`src/rtl/if_pkg.sv`:
```
// rtl/if_pkg.sv - shared types and constants for the instruction-fetch stage
package if_pkg;

    localparam int XLEN = 32;

    localparam logic [XLEN-1:0] NOP_INST = 32'h0000_0013;
    localparam logic [XLEN-1:0] PC_INCR  = 32'd4;

    typedef logic [XLEN-1:0] pc_t;
    typedef logic [XLEN-1:0] inst_t;

    typedef struct packed {
        pc_t   pc;
        inst_t inst;
    } fetch_entry_t;

endpackage

```
`src/rtl/if_fetch_unit_fifo.sv`:
```
// rtl/if_fetch_unit_fifo.sv - synchronous fetch_entry_t FIFO with flush
module fetch_fifo
    import if_pkg::*;
#(
    parameter  int DEPTH = 2,
    localparam int AW    = $clog2(DEPTH),
    localparam int CW    = AW + 1
) (
    input  logic         clk,
    input  logic         rst_n,
    input  logic         push,
    input  fetch_entry_t push_data,
    input  logic         pop,
    input  logic         flush,
    output fetch_entry_t head,
    output logic [CW-1:0] count,
    output logic         full,
    output logic         empty
);

    fetch_entry_t  mem [DEPTH];
    logic [AW-1:0] rd_ptr;
    logic [AW-1:0] wr_ptr;

    assign head  = mem[rd_ptr];
    assign full  = (count == CW'(DEPTH));
    assign empty = (count == '0);

    // Pointers and occupancy; DEPTH is a power of two so pointers wrap naturally.
    always_ff @(posedge clk or negedge rst_n) begin
        if (!rst_n) begin
            rd_ptr <= '0;
            wr_ptr <= '0;
            count  <= '0;
        end else if (flush) begin
            rd_ptr <= '0;
            wr_ptr <= '0;
            count  <= '0;
        end else begin
            if (push) wr_ptr <= wr_ptr + 1'b1;
            if (pop)  rd_ptr <= rd_ptr + 1'b1;
            count <= count + CW'(push) - CW'(pop);
        end
    end

    // Entry storage; contents are only observed while the entry is counted.
    always_ff @(posedge clk) begin
        if (push && !flush) mem[wr_ptr] <= push_data;
    end

endmodule

```
`src/rtl/if_fetch_unit.sv`:
```
// rtl/if_fetch_unit.sv - IF stage: PC, imem request/response, fetch queue, redirect (option: IF_MISALIGN_TRAP_EN)
module if_fetch_unit
    import if_pkg::*;
#(
    parameter int               WIDTH      = 32,
    parameter logic [WIDTH-1:0] RESET_PC   = 32'h0000_0000,
    parameter int               FIFO_DEPTH = 2
) (
    input  logic             i_clk,
    input  logic             i_rst_n,
    input  logic             ID_stall,
    input  logic             EX_redirect,
    input  logic [WIDTH-1:0] EX_target,
    output logic             imem_req_valid,
    input  logic             imem_req_ready,
    output logic [WIDTH-1:0] imem_req_addr,
    input  logic             imem_rsp_valid,
    input  logic [WIDTH-1:0] imem_rsp_data,
    output logic [WIDTH-1:0] IF_inst,
    output logic [WIDTH-1:0] IF_pc,
    output logic             IF_valid
`ifdef IF_MISALIGN_TRAP_EN
    ,
    output logic             IF_misalign
`endif
);

    localparam int CW = $clog2(FIFO_DEPTH) + 1;

    pc_t           pc;
    pc_t           redirect_pc;
    logic [CW-1:0] discard;
    logic [CW-1:0] infl_count;
    logic [CW-1:0] fq_count;
    logic [CW:0]   credit_used;
    fetch_entry_t  fq_head;
    fetch_entry_t  infl_head;
    fetch_entry_t  fq_push_data;
    fetch_entry_t  infl_push_data;
    logic          req_fire;
    logic          rsp_drop;
    logic          fq_push;
    logic          fq_pop;
    logic          fq_full;
    logic          fq_empty;
    logic          infl_full;
    logic          infl_empty;
    logic          unused_ok;

    // In-flight requests plus queued entries may never exceed the queue depth,
    // which is what guarantees the fetch queue has room for every response.
    assign credit_used    = {1'b0, infl_count} + {1'b0, fq_count};
    assign imem_req_valid = i_rst_n & (credit_used < (CW+1)'(FIFO_DEPTH)) & ~EX_redirect;
    assign imem_req_addr  = pc;
    assign req_fire       = imem_req_valid & imem_req_ready;

    // A response is stale if it belongs to a pre-redirect request, or arrives
    // in the redirect cycle itself (the queue is being flushed anyway).
    assign rsp_drop       = (discard != '0) | EX_redirect;
    assign fq_push        = imem_rsp_valid & ~rsp_drop;
    assign fq_pop         = IF_valid & ~ID_stall & ~EX_redirect;
    assign fq_push_data   = '{pc: infl_head.pc, inst: imem_rsp_data};
    assign infl_push_data = '{pc: pc, inst: '0};

    assign IF_valid = ~fq_empty;
    assign IF_inst  = IF_valid ? fq_head.inst : NOP_INST;
    assign IF_pc    = IF_valid ? fq_head.pc   : '0;

`ifdef IF_MISALIGN_TRAP_EN
    assign redirect_pc = {EX_target[WIDTH-1:2], 2'b00};
`else
    assign redirect_pc = EX_target;
`endif

    assign unused_ok = &{1'b0, fq_full, infl_full, infl_empty, infl_head.inst};

    fetch_fifo #(.DEPTH(FIFO_DEPTH)) u_fetch_q (
        .clk       (i_clk),
        .rst_n     (i_rst_n),
        .push      (fq_push),
        .push_data (fq_push_data),
        .pop       (fq_pop),
        .flush     (EX_redirect),
        .head      (fq_head),
        .count     (fq_count),
        .full      (fq_full),
        .empty     (fq_empty)
    );

    fetch_fifo #(.DEPTH(FIFO_DEPTH)) u_inflight_q (
        .clk       (i_clk),
        .rst_n     (i_rst_n),
        .push      (req_fire),
        .push_data (infl_push_data),
        .pop       (imem_rsp_valid),
        .flush     (1'b0),
        .head      (infl_head),
        .count     (infl_count),
        .full      (infl_full),
        .empty     (infl_empty)
    );

    // PC advance and stale-response accounting; a redirect overrides both.
    always_ff @(posedge i_clk or negedge i_rst_n) begin
        if (!i_rst_n) begin
            pc      <= RESET_PC;
            discard <= '0;
        end else if (EX_redirect) begin
            pc      <= redirect_pc;
            discard <= infl_count - CW'(imem_rsp_valid);
        end else begin
            if (req_fire) pc <= pc + PC_INCR;
            if (imem_rsp_valid && discard != '0) discard <= discard - 1'b1;
        end
    end

`ifdef IF_MISALIGN_TRAP_EN
    // One-cycle flag after a redirect to a target that is not word aligned.
    always_ff @(posedge i_clk or negedge i_rst_n) begin
        if (!i_rst_n) IF_misalign <= 1'b0;
        else          IF_misalign <= EX_redirect & (EX_target[1:0] != 2'b00);
    end
`endif

endmodule

```
`config.mk`:
```
export PLATFORM = ihp-sg13g2
export DESIGN_NAME = if_fetch_unit
export DESIGN_NICKNAME = d
export VERILOG_FILES = /design/src/rtl/if_pkg.sv /design/src/rtl/if_fetch_unit_fifo.sv /design/src/rtl/if_fetch_unit.sv
export SDC_FILE = /design/constraint.sdc
export NUM_CORES = 1
export LEC_CHECK = 0
export ABC_CLOCK_PERIOD_IN_PS = 3200
export BUFFER_PORTS_ARGS = -buffer_cell sg13g2_buf_1
export CORE_MARGIN = 20
export CORE_UTILIZATION = 64
export CTS_CLUSTER_SIZE = 4
export DETAILED_ROUTE_END_ITERATION = 6
export PLACE_DENSITY_LB_ADDON = 0.25
export SKIP_CTS_REPAIR_TIMING = 1
export SLEW_MARGIN = 20
export SYNTH_ARGS = -nofsm -noshare
export SYNTH_HDL_FRONTEND = slang
export SYNTH_HIERARCHICAL = 1
export SYNTH_SLANG_ARGS = --single-unit
```
`constraint.sdc`:
```
create_clock -name i_clk -period 3.2 [get_ports i_clk]
set_input_delay 0.64 -clock i_clk [delete_from_list [all_inputs] [get_ports i_clk]]
set_output_delay 0.64 -clock i_clk [all_outputs]
set_load 0.03 [all_outputs]
```
== After elaboration in Yosys (flattened, before gate mapping) ==
Memory sizes are Yosys's and may differ from the RTL's.
Index checks and enable logic that the tools add are counted.
Widths: inputs -> output; s select.
Word-level totals
  bits in registers: 42
  latch bits: 0
  bits in writable memories: 192
  memory bits (read-only): 0
  bits of input ports: 70
  output and inout bits: 98
  logic and storage cells: 58
  memories kept: 2
Cells by class
  add/sub/neg operators: 12
  multipliers: 0
  divide/modulo/power cells: 0
  $lt $le $gt $ge: 1
  equality and inequality tests: 0
  shift-type cells: 0
  mux-type cells: 15
  bitwise operators: 11
  reduce and logical (&&, ||, !) cells: 9
Memory list
  u_fetch_q.mem: depth 2, bits a word 64, read ports 1, clocked after Yosys merged registers in 0, write ports 1, line if_fetch_unit_fifo.sv:21  | fetch_entry_t mem [DEPTH];
  u_inflight_q.mem: depth 2, bits a word 32, read ports 1, clocked after Yosys merged registers in 0, write ports 1, line if_fetch_unit_fifo.sv:21
Operators by type and width (number)
  $mux 32: 4
  $add 32x3->32 const B: 1
  $reduce_bool 2->1: 5
  $mux 1: 8
  $and 1x1->1: 6
  $mux 2: 3
  $sub 2x1->2: 3
  $add 1x1->1 const B: 4
  $add 2x1->2: 2
  $not 1->1: 4
  $add 2x2->3: 1
  $lt 3x2->1 const B: 1
  $logic_and 1x1->1: 2
  $logic_not 2->1: 1
  $sub 2x1->2 const B: 1
  $logic_not 1->1: 1
  $or 1x1->1: 1

== Logic depth before layout (Yosys ltp) ==
Gate-level depths: netlist of the first run.
  word-level depth: 7
  mapped depth: 13
  gate-level depth less buffers: 6

== Hierarchy ==
The synthesis of the first run kept the hierarchy.
By module, submodules not included
  fetch_fifo: instances 2, cells each 366, area each 10880.9 um^2, seq. area each 6466.5 um^2
  if_fetch_unit: instances 1, cells each 329, area each 4433.8 um^2, seq. area each 1665.6 um^2

== Worst setup path before layout of the first run ==
No wires, ideal clock.
  path kind: input port to flip-flop
  start point: in EX_redirect
  end point: mem u_inflight_q/mem[0][34] in the netlist's numbering
  arrival time: 1972 ps
  path slack: 1104 ps
  stages on the path: 13
  cell sequence: buf_2 > nor2_1 > nand4_1 > buf_2 > inv_2 > buf_2 > buf_2 > buf_8 > inv_2 > nor3_2 > buf_8 > buf_16 > mux2_1
On the way
  word-level cells in the longest chain between the ends: 5
RTL lines
  from (decl): line if_fetch_unit.sv:12  | input logic EX_redirect,
  $not 1->1: line if_fetch_unit.sv:53  | assign imem_req_valid = i_rst_n & (credit_used < (CW+1)'(FIFO_DEPTH)) & ~EX_redirect;
  $and 1x1->1: line if_fetch_unit.sv:53
  $and 1x1->1: line if_fetch_unit.sv:55  | assign req_fire = imem_req_valid & imem_req_ready;
  named net req_fire: line if_fetch_unit.sv:40  | logic req_fire;
  $mux 1: line if_fetch_unit_fifo.sv:48  | if (push && !flush) mem[wr_ptr] <= push_data;
  $mux 1 (implied by the code): line if_fetch_unit_fifo.sv:48
  to (decl): line if_fetch_unit_fifo.sv:21
The timed path passes the listed nets, and every way through them passes these cells.

==> impl_metrics.yaml, run 1 <==
drt:
  wl_per_cell_um: 28.6
  wl_metal2_um: 21200
  vias: 7786
  wl_um: 38900
  drt_iter0_markers: 288
  route.metal4.wl_um: 800
  vias_per_cell: 5.73
  drc: 0
  top_layer: "Metal5"
  metal3_length_um: 16900
  final_antenna_net_count: 0
  drt_pre_antenna_iters: 4
timing:
  fin_skew_ps: 6.87
  post-route-min-period_ps: 2470
  rsz0062_at_grt: "no"
  fin_crit_sh_pct: 77.3
  setup_slack_ps: 726
  worst_slew_pin_slew_ps: 462
  slew_viol_final: 0
  drv_fanout: 1
  finalSetupViolCount: 0
  hold_viol: 0
  fmax_mhz: 404
  relSlewSlack_pct: 81.6
  tns_ps: 0
finish:
  final_cells: 1359
  drive_above_1_share_pct: 7.43
  n_antenna_cell: 0
  multiInputGateArea_um2: 8120
  layout-area-overhead-vs-synth_pct: 26.2
  area.sequential_um2: 11500
  nets: 1425
  final.fill_count: 1058
min_path:
  hold_path_class: "flop to flop"
floorplanning:
  fp.coreArea_um2: 32100
  taps: 0
  dieHeight_um: 222
  die_w_um: 222
  start_util_pct: 65.6
  rows: 47
  io_pins: 168
  dieArea_um2: 49100
pwr:
  p_per_area_nw_per_um2: 432
  leakagePower_nw: 590
  ir_worst_vdd_mv: 4.69
  p_total_mw: 11.5
clock_tree:
  clockBufferDepth: 3
  cts.clk_slew.worst_paths_ps: 20
  cts_tree: "done"
  h-tree-depth: 4
  numCtsBuffers: 76
  ctsRootBufferMaster: "buf_8"
  clkSinkCount: 234
  insertion_delay_ps: 390
yosys:
  synthCells: 892
  yosysWarnings: 5
  syn_avg_cell_area_um2: 23.6
  syn_area_um2: 21100
placement:
  gp_congestion: 0.548
  port_buffers: 167
  dp_cells: 1277
  hpwl_um: 27800
  pre_cts_ws_ps: 617
setup_path:
  path_max_fanout: 8
  arrival_ps: 1830
  worstSetupPathType: "flop to output port"
  start_kind: "flop"
  crit_required_ps: 2560
  worstSetupEndpointType: "output port"
flow_run:
  maxCapViolations: 0
outcome:
  status: "finished with violations"
  failed_checks: "fanout limit"
global_routing:
  antenna_found_initial: 0
  grt_max_degree: 17
  grt_pass1_wl_um: 60000
  grt_pass1_vias: 8389
  grt_overflow: 0
  track_usage_pct: 10.6
-- registers in the layout (all words and copies together), names as in the netlist --
register	count
discard	2
imem_req_addr	32
u_fetch_q/count	2
u_fetch_q/mem	128
u_fetch_q/rd_ptr	1
u_fetch_q/wr_ptr	1
u_inflight_q/count	2
u_inflight_q/mem	64
u_inflight_q/rd_ptr	1
u_inflight_q/wr_ptr	1
-- final timing paths --
path | start | end | slack, ps | cells after the start
setup / recovery | u_fetch_q/rd_ptr | IF_inst[15] | 730 | 6
hold / removal | u_inflight_q/mem[0][59] | u_inflight_q/mem[0][59] | 310 | 1
min in group asynchronous | i_rst_n | imem_req_addr[31] | 700 | 2
max in group asynchronous | i_rst_n | imem_req_addr[16] | 1960 | 4
hold reg to reg | u_inflight_q/mem[0][59] | u_inflight_q/mem[0][59] | 310 | 1
setup reg to reg | discard[0] | u_fetch_q/mem[0][19] | 1210 | 7
-- cells in the final DEF, fill, tap and decap left out, types with 16 or more instances in the layout --
cell	count
tiehi	192
nand2b_1	16
buf_16	80
nand2_1	29
o21ai_1	18
nand3_1	17
buf_1	247
dfrbpq_1	234
nor2b_1	75
a22oi_1	17
mux2_1	289
nor2_1	26
-- where the power goes --
part           switching (mW)  total (mW)  internal [mW]
logic                   0.588        1.41          0.822
registers               0.290        5.23           4.94
clock network            1.22        4.86           3.64
total                    2.10        11.5           9.40
-- final cells by class --
class	count	share of cell area, %
multi-input cells	581	30.5
clock inverters	1	0.0273
tie cells	193	5.26
repair buffers	255	7.09
flip-flops and latches	234	43.1
clock buffers	81	13.7
inverters	14	0.307
-- routing by layer --
layer / up-vias / global-route usage, %
Metal3: 126 / 16.4
Metal5: - / 0
Metal1: 4085 / -
Metal2: 3573 / 27.1
Metal4: 2 / 0.109
-- stage by stage --
step | hold WS [ps] | area (um2) | util [%]
after floorplan | 283 | 22500 | -
after global placement | 305 | 23000 | 71.4
after detailed placement | 299 | 23000 | 71.4
after CTS | 316 | 26600 | 82.8
after global routing | 322 | 26600 | 82.8
final | 313 | 26600 | 82.8
-- worst max-delay path, stage by stage, from the launching register on --
cell	delay, ps
dfrbpq_1	310
buf_1	230
buf_1	260
buf_1	220
mux2_1	140
nor2b_1	120
buf_1	180
(Power assumes the default switching activity.)
==> run 2, diff against run 1 <==
--- a/config.mk
+++ b/config.mk
@@ -5,10 +5,11 @@
 export SDC_FILE = /design/constraint.sdc
 export NUM_CORES = 1
 export LEC_CHECK = 0
-export ABC_CLOCK_PERIOD_IN_PS = 3200
+export ABC_AREA = 1
+export ABC_CLOCK_PERIOD_IN_PS = 2050
 export BUFFER_PORTS_ARGS = -buffer_cell sg13g2_buf_1
 export CORE_MARGIN = 20
-export CORE_UTILIZATION = 64
+export CORE_UTILIZATION = 54
 export CTS_CLUSTER_SIZE = 4
 export DETAILED_ROUTE_END_ITERATION = 6
 export PLACE_DENSITY_LB_ADDON = 0.25
==> constraint.sdc (replaced) <==
create_clock -name i_clk -period 2.05 [get_ports i_clk]
set_input_delay 0.41 -clock i_clk [delete_from_list [all_inputs] [get_ports i_clk]]
set_output_delay 0.41 -clock i_clk [all_outputs]
set_load 0.03 [all_outputs]
==> impl_metrics.yaml, run 2 <==
drt:
  vias: 8828
  final_antenna_net_count: 0
  wl_um: 36700
  drc: 0
  drt_pre_antenna_iters: 4
  drt_iter0_markers: 326
  wl_per_cell_um: 21.6
  vias_per_cell: 5.20
floorplanning:
  io_pins: 168
  taps: 0
  dieArea_um2: 56800
  rows: 51
  dieHeight_um: 238
  fp.coreArea_um2: 38100
  die_w_um: 238
  start_util_pct: 55.7
outcome:
  status: "finished with violations"
  failed_checks: "fanout limit"
setup_path:
  worstReg2RegEnd: "imem_req_addr[31]"
  worstSetupPathType: "flop to flop"
  reg2reg_slack_ps: 20
  crit_chain: "nand2_2 -> nor3_2 -> nand4_1 -> nor3_2 -> nand4_1 -> nor3_2 -> nand4_1 -> nor3_2 -> nand4_1 -> nor3_2 -> buf_8 -> nand3_1 -> nand2b_2 -> nand3_1 -> nand2_1"
  arrival_ps: 2290
  crit_path_frequent_cell: "nor3_2"
  reg2reg_depth: 15
  worstSetupEndpointType: "flop"
  crit_required_ps: 2310
  start_kind: "flop"
  cp_top_family: "simple AND/OR/NAND/NOR gates"
  critical_path_buf_inv_count: 1
  reg2reg_from: "imem_req_addr[3]"
  path_max_fanout: 5
  critPathLaunch: "imem_req_addr[3]"
  cpPeakStageDelay_ps: 180
  cp_slowest_cell: "dfrbpq_2"
min_path:
  holdPathStages: 3
  hold_path_class: "input pin to flop"
  hp-start: "EX_target[2]"
  whs_endpoint: "imem_req_addr[2]"
pwr:
  p_per_area_nw_per_um2: 653
  p_total_mw: 17.7
  ir_worst_vdd_mv: 9.21
  leakagePower_nw: 899
placement:
  gp_congestion: 0.589
  port_buffers: 167
  hpwl_um: 27900
  dp_cells: 1607
clock_tree:
  numCtsBuffers: 76
  ctsRootBufferMaster: "buf_8"
  h-tree-depth: 4
  clockBufferDepth: 3
  cts_tree: "done"
  insertion_delay_ps: 380
  clkSinkCount: 234
  cts.clk_slew.worst_paths_ps: 20
finish:
  final_cell_mix: "buf_1, nand2_1, dfrbpq_1"
  n_antenna_cell: 0
  largest_reg_flops: 128
  regMostFlops: "u_fetch_q/mem"
  nets: 1763
  final_common_cell: "buf_1"
  postLayoutCoreUtil_pct: 71.0
  final_cells: 1699
  drive_above_1_share_pct: 7.53
  layout-area-overhead-vs-synth_pct: 27.4
yosys:
  syn_area_um2: 21300
  synthCells: 1191
  yosysWarnings: 5
  syn_avg_cell_area_um2: 17.8
global_routing:
  grt_pass1_wl_um: 58900
  grt_pass1_vias: 9462
  antenna_found_initial: 0
  grt_overflow: 0
  grt_max_degree: 17
  track_usage_pct: 8.56
timing:
  tns_ps: 0
  drv_fanout: 1
  finalSetupViolCount: 0
  fmax_mhz: 493
  worst_slew_pin_slew_ps: 430
  fin_skew_ps: 6.50
  hold_viol: 0
  rsz0062_at_grt: "yes"
  post-route-min-period_ps: 2030
  relSlewSlack_pct: 82.9
  slew_viol_final: 0
  fin_crit_sh_pct: 99.0
flow_run:
  maxCapViolations: 0
[run 2: cell types whose count changed in the layout (fill, tap and decap cells not counted), moves of 7 or more]
cell | previous run | this run
nand2_1 | 29 | 232
o21ai_1 | 18 | 220
a22oi_1 | 17 | 26
nand4_1 | 13 | 6
nand2b_1 | 16 | 4
mux2_1 | 289 | 98
nor2_1 | 26 | 16
buf_1 | 247 | 298
inv_1 | 11 | 128
nor2b_1 | 75 | 64
buf_2 | 4 | 12
[run 2: stage by stage]
step	setup slack, ps	hold slack, ps	cell area, um2
finish	19.7	211	27100
floorplan	-261	265	22700
detailed placement	-31.0	281	23300
CTS	-41.2	182	27000
global placement	60.1	276	23300
global route	-163	177	27100
[run 2: worst min-delay path, delay by kind of cell]
| family | cells | cell delay, ps |
|---|---|---|
| AOI/OAI and AO/OA | 1 | 50 |
| buffers and inverters | 1 | 50 |
| and+or+nand+nor | 1 | 40 |
[run 2: worst max-delay path by stage]
stage                        endpoint  slack [ps]  cells past startpoint
global placement    imem_req_addr[31]          60                     14
global route        imem_req_addr[30]        -160                     14
floorplan           imem_req_addr[31]        -260                     14
detailed placement  imem_req_addr[31]         -30                     14
CTS                 imem_req_addr[31]         -40                     14
finish              imem_req_addr[31]          20                     15
[run 2: cell type report]
| class | instances | area (um2) |
|---|---|---|
| timing repair buffer | 314 | 2370 |
| sequential | 234 | 11500 |
| clock inverter | 1 | 7.26 |
| tie | 195 | 1420 |
| multi-input combinational | 740 | 7410 |
| inverter | 132 | 737 |
| fill | 1701 | 11000 |
| clock buffer | 83 | 3670 |
[run 2: layer usage]
layer   vias to the layer above  GRT usage [%]  wire (um)
Metal5                        -              0          0
Metal4                        0              0        291
Metal3                       65           14.7      17400
Metal2                     3875           20.0      19000
Metal1                     4888              -          -
[run 2: power by group]
| group | internal [mW] | switching (mW) |
|---|---|---|
| sequential | 7.62 | 0.374 |
| combinational | 0.998 | 1.09 |
| clock | 5.69 | 1.90 |
| total | 14.3 | 3.36 |
==> run 3, diff against run 2 <==
--- a/config.mk
+++ b/config.mk
@@ -12,7 +12,9 @@
 export CORE_UTILIZATION = 54
 export CTS_CLUSTER_SIZE = 4
 export DETAILED_ROUTE_END_ITERATION = 6
+export GPL_ROUTABILITY_DRIVEN = 0
 export PLACE_DENSITY_LB_ADDON = 0.25
+export RECOVER_POWER = 25
 export SKIP_CTS_REPAIR_TIMING = 1
 export SLEW_MARGIN = 20
 export SYNTH_ARGS = -nofsm -noshare
==> impl_metrics.yaml, run 3 (same netlist as run 2, synthesis figures left out) <==
floorplanning:
  start_util_pct: 55.7
  fp.coreArea_um2: 38100
  taps: 0
  dieArea_um2: 56800
  rows: 51
  dieHeight_um: 238
  die_w_um: 238
  io_pins: 168
pwr:
  power_switching_mw: 3.36
  sw_frac_of_total_pct: 19.0
  comb_power_share_pct: 11.8
  p_per_area_nw_per_um2: 653
  internal_power_mw: 14.3
  p_clk_share_pct: 42.9
  leakagePower_nw: 899
  seqPwrFrac_pct: 45.2
  ir_worst_vdd_mv: 9.21
outcome:
  status: "finished with violations"
  failed_checks: "fanout limit"
clock_tree:
  cts_tree: "done"
  ctsRootBufferMaster: "buf_8"
  insertion_delay_ps: 390
  cts.clk_slew.worst_paths_ps: 20
  numCtsBuffers: 76
  clockBufferDepth: 3
  clkSinkCount: 234
  h-tree-depth: 4
setup_path:
  crit_chain: "nand2_2 -> nor3_2 -> nand4_1 -> nor3_2 -> nand4_1 -> nor3_2 -> nand4_1 -> nor3_2 -> nand4_1 -> nor3_2 -> buf_8 -> nand3_1 -> nand2b_2 -> nand3_1 -> nand2_1"
  arrival_ps: 2300
  worstSetupPathType: "flop to flop"
  cp_top_family: "simple AND/OR/NAND/NOR gates"
  path_max_fanout: 5
  cpPeakStageDelay_ps: 180
  critical_path_buf_inv_count: 1
  crit_required_ps: 2310
  start_kind: "flop"
  crit_path_frequent_cell: "nor3_2"
  worstSetupEndpointType: "flop"
  cp_slowest_cell: "dfrbpq_2"
drt:
  drt_pre_antenna_iters: 4
  wl_um: 36700
  vias_per_cell: 5.19
  final_antenna_net_count: 0
  wl_per_cell_um: 21.6
  vias: 8826
  drt_iter0_markers: 293
  drc: 0
finish:
  final_cell_mix: "buf_1, nand2_1, dfrbpq_1"
  drive_above_1_share_pct: 7.36
  final_common_cell: "buf_1"
  largest_reg_flops: 128
  layout-area-overhead-vs-synth_pct: 27.4
  nets: 1763
  n_antenna_cell: 0
  regMostFlops: "u_fetch_q/mem"
  final_cells: 1699
  final_cell_area_um2: 27100
global_routing:
  grt_overflow: 0
  track_usage_pct: 8.56
  antenna_found_initial: 0
  grt_max_degree: 17
  grt_pass1_wl_um: 58900
  grt_pass1_vias: 9462
timing:
  rsz0062_at_grt: "yes"
  post-route-min-period_ps: 2030
  hold_viol: 0
  fin_crit_sh_pct: 99.1
  slew_viol_final: 0
  fin_skew_ps: 6.76
  worst_slew_pin_slew_ps: 430
  fmax_mhz: 492
  drv_fanout: 1
  finalSetupViolCount: 0
  relSlewSlack_pct: 82.9
min_path:
  hold_path_class: "input pin to flop"
flow_run:
  maxCapViolations: 0
placement:
  port_buffers: 167
  place_area_um2: 23300
  hpwl_um: 27900
  dp_cells: 1607
## run 3: cell count changes in the layout (fill, tap and decap cells not counted)
cell,change
buf_1,+1
buf_2,-1
nand2_1,+1
nand2_2,-1
nand2b_1,+1
nand2b_2,-1
## run 3: worst reg2reg max path: cells and delay by family (launching register included)
kind,cells,stage delay [ps]
and+or+nand+nor,14,1630
DFF,1,180
buffers and inverters,1,110
## run 3: routing by layer
layer   wire length [um]  global-route usage, %  vias to the layer above  share of wire [%]
Metal5                 0                      0                        -                  0
Metal4               327                      0                        0               0.89
Metal3             17300                   14.7                       73                 47
Metal2             19000                   20.0                     3866                 52
Metal1                 -                      -                     4887                  -
## run 3: cell type report
type	instances	area (um2)
inverters	132	737
clock buffers	83	3670
clock inverters	1	7.26
fillers	1703	11100
flip-flops and latches	234	11500
multi-input cells	740	7400
tie cells	195	1420
repair buffers	314	2370
## run 3: worst paths after layout
kind                                    startpoint  slack [ps]  cells past startpoint                       to
setup / recovery                  imem_req_addr[3]          20                     15        imem_req_addr[31]
hold / removal                        EX_target[2]         210                      3         imem_req_addr[2]
setup reg to reg                  imem_req_addr[3]          20                     15        imem_req_addr[31]
hold reg to reg            u_inflight_q/mem[1][61]         280                      2  u_inflight_q/mem[1][61]
max in group asynchronous                  i_rst_n         990                      4         u_fetch_q/wr_ptr
min in group asynchronous                  i_rst_n         470                      2         imem_req_addr[2]
## run 3: through the flow
stage	hold WS [ps]	worst slack [ps]	util [%]	power, mW	setup TNS (ps)
6_report	210	18.6	71.0	17.7	0
5_1_grt	177	-163	71.0	18.3	-516
4_1_cts	182	-41.2	70.8	17.7	-62.0
3_5_place_dp	281	-31.0	61.1	10.1	-31.0
3_3_place_gp	276	60.1	61.1	10.0	0
2_1_floorplan	265	-261	-	9.58	-1370
## run 3: power by group through the flow
stage	logic [mW]	registers, mW	clock network (mW)
2_1_floorplan	1.60	7.98	0
3_3_place_gp	2.02	8.00	0
3_5_place_dp	2.07	8.03	0
4_1_cts	2.10	8.00	7.64
5_1_grt	2.34	8.08	7.85
6_report	2.09	7.99	7.59
